### src/rtl/gen_pipefifo_pkg.sv
// rtl/gen_pipefifo_pkg.sv - pointer status helpers for the registered ready/valid FIFO
package gen_pipefifo_pkg;

    // Full when the pointers differ in the wrap bit only (pointers zero-extended to 32 bits)
    function automatic logic ptr_full(input logic [31:0] rp, input logic [31:0] wp, input int unsigned aw);
        return ((rp ^ wp) == (32'd1 << aw));
    endfunction

    // Empty when both pointers are identical, wrap bit included
    function automatic logic ptr_empty(input logic [31:0] rp, input logic [31:0] wp);
        return (rp == wp);
    endfunction

endpackage

### src/rtl/gen_dffr.sv
// rtl/gen_dffr.sv - DW-bit register, synchronous active-low reset to zero
module gen_dffr #(
    parameter int DW = 32
) (
    input  logic [DW-1:0] dnxt,
    output logic [DW-1:0] qout,
    input  logic          clk,
    input  logic          rst_n
);

    logic [DW-1:0] r_q;

    // Load every cycle; clear on reset
    always_ff @(posedge clk) begin
        if (!rst_n) begin
            r_q <= '0;
        end else begin
            r_q <= dnxt;
        end
    end

    assign qout = r_q;

endmodule

### src/rtl/gen_dffren.sv
// rtl/gen_dffren.sv - DW-bit register with load enable, synchronous active-low reset to zero
module gen_dffren #(
    parameter int DW = 32
) (
    input  logic          lden,
    input  logic [DW-1:0] dnxt,
    output logic [DW-1:0] qout,
    input  logic          clk,
    input  logic          rst_n
);

    logic [DW-1:0] r_q;

    // Load only when enabled; clear on reset
    always_ff @(posedge clk) begin
        if (!rst_n) begin
            r_q <= '0;
        end else if (lden) begin
            r_q <= dnxt;
        end
    end

    assign qout = r_q;

endmodule

### src/rtl/gen_pipefifo.sv
// rtl/gen_pipefifo.sv - registered multi-entry ready/valid FIFO with flush; option GEN_PIPEFIFO_FULLPASS_EN
module gen_pipefifo
    import gen_pipefifo_pkg::*;
#(
    parameter int DW = 64,
    parameter int DP = 4
) (
    input  logic                   CLK,
    input  logic                   RSTn,
    input  logic                   valid_i,
    input  logic [DW-1:0]          data_i,
    output logic                   ready_i,
    output logic                   valid_o,
    output logic [DW-1:0]          data_o,
    input  logic                   ready_o,
    input  logic                   flush,
    output logic [$clog2(DP):0]    cnt
);

    localparam int AW = $clog2(DP);
    localparam int PW = AW + 1;

    logic [PW-1:0] w_rp;
    logic [PW-1:0] w_wp;
    logic [PW-1:0] w_rp_nxt;
    logic [PW-1:0] w_wp_nxt;
    logic          w_full;
    logic          w_empty;
    logic          w_push;
    logic          w_pop;
    logic [DW-1:0] w_mem [DP];

    assign w_full  = ptr_full(32'(w_rp), 32'(w_wp), AW);
    assign w_empty = ptr_empty(32'(w_rp), 32'(w_wp));

`ifdef GEN_PIPEFIFO_FULLPASS_EN
    // A pop frees the head slot in the same cycle, so a full FIFO may still accept
    assign ready_i = ~w_full | ready_o;
`else
    assign ready_i = ~w_full;
`endif

    assign valid_o = ~w_empty;
    assign w_push  = valid_i & ready_i & ~flush;
    assign w_pop   = valid_o & ready_o & ~flush;

    // Flush returns both pointers to zero; otherwise each advances on its handshake
    always_comb begin
        w_rp_nxt = w_rp + PW'(w_pop);
        w_wp_nxt = w_wp + PW'(w_push);
        if (flush) begin
            w_rp_nxt = '0;
            w_wp_nxt = '0;
        end
    end

    gen_dffr #(.DW(PW)) u_rp (
        .dnxt  (w_rp_nxt),
        .qout  (w_rp),
        .clk   (CLK),
        .rst_n (RSTn)
    );

    gen_dffr #(.DW(PW)) u_wp (
        .dnxt  (w_wp_nxt),
        .qout  (w_wp),
        .clk   (CLK),
        .rst_n (RSTn)
    );

    // One enabled register per entry, written when the push targets that slot
    for (genvar gi = 0; gi < DP; gi++) begin : g_entry
        logic w_sel;
        assign w_sel = w_push & (w_wp[AW-1:0] == AW'(gi));
        gen_dffren #(.DW(DW)) u_ent (
            .lden  (w_sel),
            .dnxt  (data_i),
            .qout  (w_mem[gi]),
            .clk   (CLK),
            .rst_n (RSTn)
        );
    end

    assign data_o = w_mem[w_rp[AW-1:0]];
    assign cnt    = w_wp - w_rp;

endmodule

### config.mk
export PLATFORM = asap7
export DESIGN_NAME = gen_pipefifo
export DESIGN_NICKNAME = d
export VERILOG_FILES = /design/src/rtl/gen_pipefifo_pkg.sv /design/src/rtl/gen_dffr.sv /design/src/rtl/gen_dffren.sv /design/src/rtl/gen_pipefifo.sv
export SDC_FILE = /design/constraint.sdc
export NUM_CORES = 1
export LEC_CHECK = 0
export BUFFER_PORTS_ARGS = -buffer_cell BUFx2_ASAP7_75t_R
export CORE_UTILIZATION = 45
export CORNER = TC
export DETAILED_ROUTE_END_ITERATION = 10
export PLACE_DENSITY = 0.63
export SYNTH_ARGS = -nofsm -noshare
export SYNTH_HDL_FRONTEND = slang
export SYNTH_SLANG_ARGS = --single-unit
### constraint.sdc
# times in ps, capacitances in fF
create_clock -name CLK -period 665 [get_ports CLK]
set_input_delay 199.5 -clock CLK [delete_from_list [all_inputs] [get_ports CLK]]
set_output_delay 199.5 -clock CLK [all_outputs]
set_load 5 [all_outputs]
# Word level (Yosys, flattened, before mapping)
# Cells that the tools add are included.
# word_totals
register_bits	262
in_bits	69
# classes
addsub	3
n_bitwise	14
n_reduce_logical	2
magnitude_cmp	1
n_eq_ne	5
mux	3
# ops
cell	count
$bmux 64 s2	1
$mux 64	2
$and 1x1->1	8
$add 3x1->3	2
$eq 2x2->1 const B	2
$not 1->1	4
$eq 3x3->1	1
$eq 3x3->1 const B	1
$ge 3x3->1 const B	1
$not 2->3	1
$sub 3x3->3	1
$xor 3x3->3	1
$eq 2x1->1 const B	1
$logic_not 2->1	1
$reduce_or 2->1	1

# Depth between registers and ports, before layout
# Gate-level depths: netlist of run 1.
# depth
depth_word	6
mapped_depth	9
mapped_depth_nobuf	5

# Modules after synthesis
# Synthesis of run 1 repeated with hierarchy kept, for this count alone.
# hier_totals
hier_cells	1860
hier_area_um2	213.335
# by_module_without_submodules
module	n_inst	seq_area_each_um2	area_each_um2	cells_each
gen_dffren	4	18.662	41.976	341
gen_pipefifo	1	0.000	42.894	478
gen_dffr	2	0.875	1.268	9

# Worst setup path after synthesis of run 1
# OpenSTA, ideal clock, no wires.
# synth_timing
path_kind	register to output
start	reg u_rp.r_q[1] (netlist: u_rp.qout[1])
end	out data_o[45]
arrival_time_ps	246.6
required_time_ps	465.5
path_stages_with_launch	7
path_slack_ps	218.9
cell_sequence	DFFHQNx1 -> BUFx3 -> BUFx2 -> BUFx2 -> NAND2x1 -> OA211x2 -> AO21x1
# synth_between
elab_chain_len	4
# synth_lines
element	line_no	source
from (decl)	gen_dffr.sv:11	logic [DW-1:0] r_q;
from (signal assigned)	gen_dffr.sv:18	r_q <= dnxt;
$not 2->3 (not written as such)	gen_pipefifo.sv:84	assign data_o = w_mem[w_rp[AW-1:0]];
$bmux 64 s2	gen_pipefifo.sv:84	
$mux 64 (not written as such) (2 in a row)	gen_pipefifo.sv:84	
to (decl)	gen_pipefifo.sv:14	output logic [DW-1:0] data_o,
# No other way between the ends. The select of a mux whose other input is x is not followed.

# Worst setup path after layout of run 1
# layout_timing
start	reg u_rp.r_q[1] (netlist: u_rp.qout[1])
end	out data_o[63]
# Same word-level chain as after synthesis.

==> results.md, run 1 <==
- WL M3: 2.32 mm
- Dpl ws: 132 ps
- Aggregate routed wire length: 4.73 mm
- F_max: 1.55 GHz
- Filler cells: 2396
- Max-slew violation count: 0
- CTS tree: built
- Grt ovf: 0
- Clk slew on worst S/H paths: 15 ps
- WS Path Type: register to output pin
- Syn nets: 1759
- Worst min path class: register to register
- WP data arrival: 446 ps
- Least-Margin Pin Slew: 216 ps
- Yosys cell types: 27
- Register area share after synthesis: 0.377
- Post-CTS Setup Bufs: 0
- Vias: 14.8k
- Final setup viols: 0
- Hold_buf cts: 0
- Flops & latches, synth: 262
- Dpl hpwl: 2.52 mm
- Antenna-violating nets left: 0
- Slowest cell on crit path: DFFHQNx3
- Status: finished clean
- Crit-path cells: BUFx10, OA211x2, AO21x1, BUFx2
- Global router's overall resource usage: 0.105
- DRT iter0 DRCs: 242
- Port Buffers: 137
- Setup_tns: 0 ps
- Nature of the critical path endpoint: output pin
- Fin Clk Skew: 6.05 ps
- Drt drc: 0
- Syn avg cell area: 0.120 sq um
- Worst path max stage delay: 114 ps
- Die Y: 23.2 um
- DIE AREA: 539 sq um
- H-Tree Level Count: 2
- WL M2: 1.85 mm
- Routed len/inst: 2.49 um
- PostCTS Resize Cnt: 0
- Most common flop cell mapped by yosys: DFFHQNx1
- Cell Area, Synth: 203 sq um
- Ys async rst share: 0
- Clock Path Buffers: 3
- Final net count: 1793
- CTS root buf: BUFx4
- Cell Pwr Density: 4500 nW/um^2
- Worst-Skew Late Latency: 96 ps
- Core area: 446 sq um
- RSZ-0062 raised after global routing: no
- Largest net degree at the start of global routing: 112
- Worst setup SP type: register
- Starting density of the core: 0.454
- Worst path required time: 466 ps
- Vias in the first global route: 13.6k
- Cells after synthesis: 1689
- Final Hold Vio Count: 0
- YS warnings: 1
- # IOs: 138
- Period utilization: 0.971
- CTS buffer count: 34
- Tmin final: 646 ps
- CP top delay family: flip-flops
- Fraction of layout cells with a size suffix above 1: 0.340
- MaxCap Viol Count: 0
- Die width: 23.2 um
- Register area: 76.4 sq um
- Most frequent cells in the layout: 285 x AO21x1, 260 x DFFHQNx1, 196 x AND3x1
- CP max FO: 90
- Area Overhead vs Synth: 5.06%
- Max_slew headroom: 0.324
- Routed wl M4: 436 um
- RD Place Congestion: 0.522
- Vias per Instance: 7.79
- Detailed Routing Iterations Pass 1: 4
- Clock Sinks: 262
- Max IR drop VDD: 1690 uV
- FP Rows: 78
- Multi-input logic area: 105 sq um
- Ant diodes: 0
- First-pass GRT wire length: 7.27 mm
- Lkg Pwr: 222 nW
- Buf+Inv Stages, Crit Path: 2
- Worst Setup Slack, final: 19.3 ps
- Most common cell after layout, fill and taps aside: AO21x1
==> cell type report <==
class | count | area share
Clock buffer | 56 | 0.0375
Inverter | 138 | 0.0291
Sequential cell | 262 | 0.359
Multi-Input combinational cell | 1127 | 0.493
Timing Repair Buffer | 160 | 0.0595
Tap cell | 156 | 0.0214
==> cells by family (layout without fill, tap and decap cells) <==
kind of cell	after synthesis	count (layout)	share of synthesized area
and+or+nand+nor	598	598	0.260
AOI/OAI and AO/OA	522	522	0.253
buffers and inverters	300	354	0.105
DFF	262	262	0.377
xor gates and xnor gates	6	6	0.00489
adders and majority gates	1	1	0.00101
==> Yosys cell counts, types with 12 or more instances <==
cell type / number / area [sq um]
AND2x2: 131 / 11.5
AND3x1: 196 / 17.1
AO21x1: 285 / 24.9
AO21x2: 100 / 10.2
BUFx12f: 13 / 3.41
BUFx2: 128 / 9.33
BUFx3: 12 / 1.05
DFFHQNx1: 262 / 76.4
INVx1: 137 / 5.99
NAND2x1: 65 / 5.69
NOR2x1: 192 / 16.8
OA211x2: 130 / 15.2
==> report_power, final <==
group          switching [mW]  internal, mW  total [mW]
logic                  0.0516        0.0371      0.0888
registers             0.00275         0.478       0.481
clock network           0.169         0.219       0.388
==> stage by stage <==
stage / power, mW / instance area, sq um / utilization / hold WS, ps / instances
CTS: 0.962 / 213 / 0.477 / 74.7 / 1899
detailed placement: 0.585 / 205 / 0.460 / 73.9 / 1843
floorplan: 0.565 / 203 / - / 72.2 / 1689
finish: 0.958 / 213 / 0.477 / 74.7 / 1899
global placement: 0.585 / 205 / 0.460 / 74.0 / 1843
global route: 0.982 / 213 / 0.477 / 76.5 / 1899
==> worst reg2reg max path, stage delays in order (launching register included) <==
cell	delay (ps)
DFFHQNx3	109
XNOR2x1	41
AND3x1	49
INVx8	43
NAND2x2	127
BUFx3	83
AO21x2	33
==> metal layers <==
| metal | vias to the layer above | part of all wire | GRT usage |
|---|---|---|---|
| M1 | 5710 | - | - |
| M2 | 8106 | 0.39 | 0.244 |
| M3 | 839 | 0.49 | 0.219 |
| M4 | 131 | 0.092 | 0.0238 |
| M5 | 0 | 0.026 | 0.0227 |
| M6 | 0 | 0 | 0 |
| M7 | - | 0 | 0 |
==> registers in the layout (all words and copies together), names as in the netlist <==
name                cells
g_entry.u_ent.qout    256
u_rp.qout               3
u_wp.qout               3
==> worst paths after layout <==
| path | end | start | depth (start not counted) | slack [ps] |
|---|---|---|---|---|
| worst max-delay path | data_o[63] | u_rp.qout[1] | 4 | 19 |
| worst min-delay path | g_entry[2].u_ent.qout[6] | g_entry[2].u_ent.qout[6] | 2 | 75 |
| worst max register to register | g_entry[0].u_ent.qout[0] | u_rp.qout[1] | 6 | 166 |
| worst min register to register | g_entry[2].u_ent.qout[6] | g_entry[2].u_ent.qout[6] | 2 | 75 |
Power figures use the tool's default switching activity.
==> run 2, diff against run 1 <==
--- a/config.mk
+++ b/config.mk
@@ -8,6 +8,7 @@
 export BUFFER_PORTS_ARGS = -buffer_cell BUFx2_ASAP7_75t_R
 export CORE_UTILIZATION = 45
 export CORNER = TC
+export CTS_BUF_LIST = BUFx16f_ASAP7_75t_R
 export DETAILED_ROUTE_END_ITERATION = 10
 export PLACE_DENSITY = 0.63
 export SYNTH_ARGS = -nofsm -noshare
==> run 2 against run 1 <==
Net effect:
- worst setup slack improved by 28 ps
- wire length decreased by 1.1%
- fmax increased by 4.5%
- highest routed layer unchanged
- core utilization decreased by 0.46 points
- design area decreased by 0.97%
- critical endpoint unchanged
- non-clock buffer count unchanged
- total power decreased by 4.4%
- clock power decreased by 11%
- global-route usage decreased by 0.22 points
- final cell count decreased by 1.6%
- flip-flop and latch count unchanged
- worst hold slack got worse by 0.37 ps
==> results.md, run 2 (synthesis gave the netlist of run 1 again) <==
- CP max FO: 90
- Most common cell after layout, fill and taps aside: AO21x1
- Max IR drop VDD: 1900 uV
- Antenna-violating nets left: 0
- Global router's overall resource usage: 0.103
- MaxCap Viol Count: 0
- Worst min path class: register to register
- Ant diodes: 0
- Vias per Instance: 7.83
- WS Path Type: register to output pin
- WP data arrival: 418 ps
- Power Total: 0.916 mW
- Largest net degree at the start of global routing: 112
- PostCTS Resize Cnt: 0
- Die Y: 23.2 um
- Area Overhead vs Synth: 4.04%
- Clk slew on worst S/H paths: 17 ps
- CTS root buf: BUFx16f
- Critical R2R Capture: g_entry[0].u_ent.qout[0]
- Period utilization: 0.929
- FP Rows: 78
- CP top delay family: flip-flops
- FF-to-FF Start: u_rp.qout[1]
- RD Place Congestion: 0.522
- Crit-path cells: BUFx10, OA211x2, AO21x1, BUFx2
- DIE AREA: 539 sq um
- Die width: 23.2 um
- Final net count: 1775
- Setup_tns: 0 ps
- Least-Margin Pin Slew: 218 ps
- Aggregate routed wire length: 4.67 mm
- Hold_buf cts: 0
- Tmin final: 618 ps
- Routed len/inst: 2.50 um
- CTS buffer count: 16
- Lkg Pwr: 220 nW
- Core area: 446 sq um
- Hold Startpoint: g_entry[2].u_ent.qout[1]
- Vias in the first global route: 13.4k
- CTS tree: built
- Final Hold Vio Count: 0
- Buf+Inv Stages, Crit Path: 2
- Worst path max stage delay: 115 ps
- Dpl hpwl: 2.52 mm
- Most frequent cells in the layout: 285 x AO21x1, 260 x DFFHQNx1, 196 x AND3x1
- Fin Clk Skew: 6.40 ps
- Largest register FFs: 256
- RSZ-0062 raised after global routing: no
- Port Buffers: 137
- Drt drc: 0
- Fraction of layout cells with a size suffix above 1: 0.327
- Final setup viols: 0
- H-Tree Level Count: 1
- Status: finished clean
- R2R depth: 6
- Slowest cell on crit path: DFFHQNx3
- Max_slew headroom: 0.320
- Detailed Routing Iterations Pass 1: 4
- First-pass GRT wire length: 7.18 mm
- Cell Pwr Density: 4350 nW/um^2
- Max-slew violation count: 0
- Clock Sinks: 262
- DRT iter0 DRCs: 258
- Clock Path Buffers: 3
- Reg2reg setup slack: 166 ps
- Hold EP: g_entry[2].u_ent.qout[1]
- Nature of the critical path endpoint: output pin
- Starting density of the core: 0.454
- F_max: 1.62 GHz
- Worst path required time: 466 ps
- Grt ovf: 0
- Worst setup SP type: register
- Worst-Skew Late Latency: 70 ps
- Hold Crit Depth: 2
- # IOs: 138
- Vias: 14.6k
- Post-CTS Setup Bufs: 0
run 2: through the flow:
stage	util	cell area [sq um]	setup slack (ps)	std cells	hold WS, ps
after floorplan	-	203	219	1689	72.2
after global placement	0.460	205	132	1843	74.0
after detailed placement	0.460	205	132	1843	73.9
after CTS	0.473	211	85.2	1868	74.6
after global routing	0.473	211	41.8	1868	76.3
final	0.473	211	47.0	1868	74.3
run 2: area by class of cell:
| class | instances | area, sq um |
|---|---|---|
| clock buffer | 17 | 5.45 |
| sequential | 262 | 76.4 |
| tap | 156 | 4.55 |
| fill | 2380 | 235 |
| clock inverter | 8 | 0.452 |
| inverter | 138 | 6.20 |
| multi-input combinational | 1127 | 105 |
| timing repair buffer | 160 | 12.7 |
run 2: worst max path at each step:
stage / cells past startpoint / slack (ps) / endpoint / start
4_1_cts: 5 / 85 / data_o[13] / u_rp.qout[1]
6_report: 4 / 47 / data_o[63] / u_rp.qout[1]
5_1_grt: 4 / 42 / data_o[63] / u_rp.qout[1]
2_1_floorplan: 6 / 219 / data_o[45] / u_rp.qout[1]
3_5_place_dp: 5 / 132 / g_entry[1].u_ent.qout[23] / RSTn
3_3_place_gp: 5 / 132 / g_entry[1].u_ent.qout[23] / RSTn
run 2: worst min-delay path, delay by kind of cell (launching register included):
| kind | cells | cell delay [ps] |
|---|---|---|
| flip-flops | 1 | 54 |
| AND/OR/NAND/NOR | 1 | 13 |
| AO/OA/AOI/OAI | 1 | 20 |
run 2: layer usage:
layer | wire [um] | vias to the layer above | track usage
M1 | - | 5661 | -
M2 | 1830 | 8013 | 0.242
M3 | 2320 | 854 | 0.219
M4 | 419 | 104 | 0.0196
M5 | 107 | 0 | 0.0152
M6 | 0 | 0 | 0
M7 | 0 | - | 0
run 2: power breakdown:
group	switching [mW]	internal (mW)
Combinational	0.0516	0.0371
Clock	0.167	0.179
Sequential	0.00274	0.478
==> run 3, diff against run 2 <==
--- a/config.mk
+++ b/config.mk
@@ -5,12 +5,14 @@
 export SDC_FILE = /design/constraint.sdc
 export NUM_CORES = 1
 export LEC_CHECK = 0
-export BUFFER_PORTS_ARGS = -buffer_cell BUFx2_ASAP7_75t_R
 export CORE_UTILIZATION = 45
 export CORNER = TC
 export CTS_BUF_LIST = BUFx16f_ASAP7_75t_R
+export CTS_CLUSTER_DIAMETER = 10
 export DETAILED_ROUTE_END_ITERATION = 10
-export PLACE_DENSITY = 0.63
+export DONT_BUFFER_PORTS = 1
+export PLACE_DENSITY = 0.6
+export SETUP_SLACK_MARGIN = 50.0
 export SYNTH_ARGS = -nofsm -noshare
 export SYNTH_HDL_FRONTEND = slang
 export SYNTH_SLANG_ARGS = --single-unit
==> run 3 against run 2 <==
Net effect:
- die area is the same
- final cell count shrank 7.3%
- global-route usage is essentially flat
- count of clock-buffer cells in the layout is the same
- first-iteration DRC count grew 28%
- non-clock buffer count shrank 141
- combinational power shrank 20%
- wire length grew 0.77%
- clock power grew 4%
- total power shrank 0.60%
- critical path type unchanged
==> results.md, run 3 (synthesis gave the netlist of run 1 again) <==
- Antenna-violating nets left: 0
- Setup_tns: 0 ps
- Most frequent cells in the layout: 285 x AO21x1, 260 x DFFHQNx1, 196 x AND3x1
- Worst path required time: 466 ps
- RSZ-0062 raised after global routing: no
- Crit-path cells: BUFx10, NAND2x1, OA211x2, AO21x1
- CTS root buf: BUFx16f
- Final Hold Vio Count: 0
- Critical R2R Capture: g_entry[3].u_ent.qout[55]
- Port Buffers: 0
- WS Path Type: register to output pin
- Vias per Instance: 8.15
- CTS tree: built
- WP data arrival: 408 ps
- Clock Sinks: 262
- Tmin final: 607 ps
- Area Overhead vs Synth: -0.777%
- Drt drc: 0
- Clock Path Buffers: 3
- F_max: 1.65 GHz
- Status: finished clean
- Vias in the first global route: 12.7k
- H-Tree Level Count: 1
- FF-to-FF Start: u_wp.qout[0]
- Die Y: 23.2 um
- Reg2reg setup slack: 166 ps
- Largest net degree at the start of global routing: 195
- Core area: 446 sq um
- Final net count: 1635
- Max_slew headroom: 0.102
- Ant diodes: 0
- Post-placement cell count: 1702
- CP max FO: 148
- Power Total: 0.911 mW
- First-pass GRT wire length: 7.12 mm
- Worst-Skew Late Latency: 71 ps
- Max-slew violation count: 0
- Filler cells: 2297
- Slowest cell on crit path: DFFHQNx3
- Post-CTS Setup Bufs: 0
- Hold_buf cts: 0
- Largest register FFs: 256
- Final std cells w/o fill: 1731
- Aggregate routed wire length: 4.71 mm
- Worst setup SP type: register
- # IOs: 138
- Detailed Routing Iterations Pass 1: 4
- PostCTS Resize Cnt: 0
- Routed wl M4: 446 um
- FP Rows: 78
- MaxCap Viol Count: 0
- Worst path max stage delay: 88 ps
- Crit path launch: u_rp.qout[1]
- R2R depth: 6
- RD Place Congestion: 0.533
- Multi-input logic area: 105 sq um
- Clk slew on worst S/H paths: 17 ps
- WL M2: 1.91 mm
- Routed len/inst: 2.72 um
- Cell Pwr Density: 4530 nW/um^2
- Global router's overall resource usage: 0.103
- Hold Startpoint: g_entry[2].u_ent.qout[10]
- Max IR drop VDD: 2080 uV
- Die width: 23.2 um
- Lkg Pwr: 207 nW
- Period utilization: 0.913
- Vias: 14.1k
- DRT iter0 DRCs: 329
- Least-Margin Pin Slew: 287 ps
- Fraction of layout cells with a size suffix above 1: 0.269
- Uppermost layer routed: M5
- Hold EP: g_entry[2].u_ent.qout[10]
- Starting density of the core: 0.454
- Most common cell after layout, fill and taps aside: AO21x1
- WL M3: 2.22 mm
- Nature of the critical path endpoint: output pin
- Dpl hpwl: 2.39 mm
- Register area: 76.4 sq um
- DIE AREA: 539 sq um
- Grt ovf: 0
- Final setup viols: 0
- Worst min path class: register to register
- Fin Clk Skew: 6.93 ps
- CTS buffer count: 17
- Hold Crit Depth: 2
==> run 3: cell types whose count changed in the layout (fill, tap and decap cells not counted) <==
| cell | previous run | this run |
|---|---|---|
| BUFx2 | 136 | 0 |
| BUFx3 | 14 | 10 |
| BUFx4 | 1 | 0 |
| CKINVDCx9p33 | 0 | 1 |
| INVx2 | 6 | 7 |
| INVx3 | 1 | 3 |
==> run 3: critical path, delay by kind of cell, from the launching register on <==
kind	cells	cell delay (ps)
AO/OA/AOI/OAI	2	72
flip-flops	1	88
buffers and inverters	1	48
AND/OR/NAND/NOR	1	42
==> run 3: through the flow <==
stage                     hold slack (ps)  area, sq um   util  setup slack [ps]
after floorplan                      72.2          203      -               219
after global placement               74.3          194  0.436               173
after detailed placement             73.9          194  0.436               175
after CTS                            74.7          201  0.451              95.5
after global routing                 76.7          201  0.451              66.0
final                                74.7          201  0.451              57.8
==> run 3: where the power goes <==
group | internal [mW] | total (mW) | switching, mW
clock | 0.183 | 0.360 | 0.177
combinational | 0.0269 | 0.0706 | 0.0435
sequential | 0.477 | 0.480 | 0.00276
==> run 3: layout make-up <==
| cell class | count | area share |
|---|---|---|
| Multi-Input combinational cell | 1127 | 0.522 |
| Sequential cell | 262 | 0.380 |
| Inverter | 138 | 0.0308 |
| Clock buffer | 17 | 0.0271 |
| Tap cell | 156 | 0.0226 |
| Timing Repair Buffer | 19 | 0.0115 |
| Clock inverter | 12 | 0.00529 |
==> run 3: worst max-delay path by stage <==
stage                 end  cells after the start
4_1_cts        data_o[62]                      4
3_5_place_dp   data_o[62]                      4
2_1_floorplan  data_o[45]                      6
5_1_grt        data_o[60]                      4
3_3_place_gp   data_o[62]                      4
6_report       data_o[60]                      4
==> run 3: metal layers <==
metal,track usage,vias up
M7,0,-
M6,0,0
M5,0.0203,0
M4,0.0265,114
M3,0.206,769
M2,0.248,7844
M1,-,5386
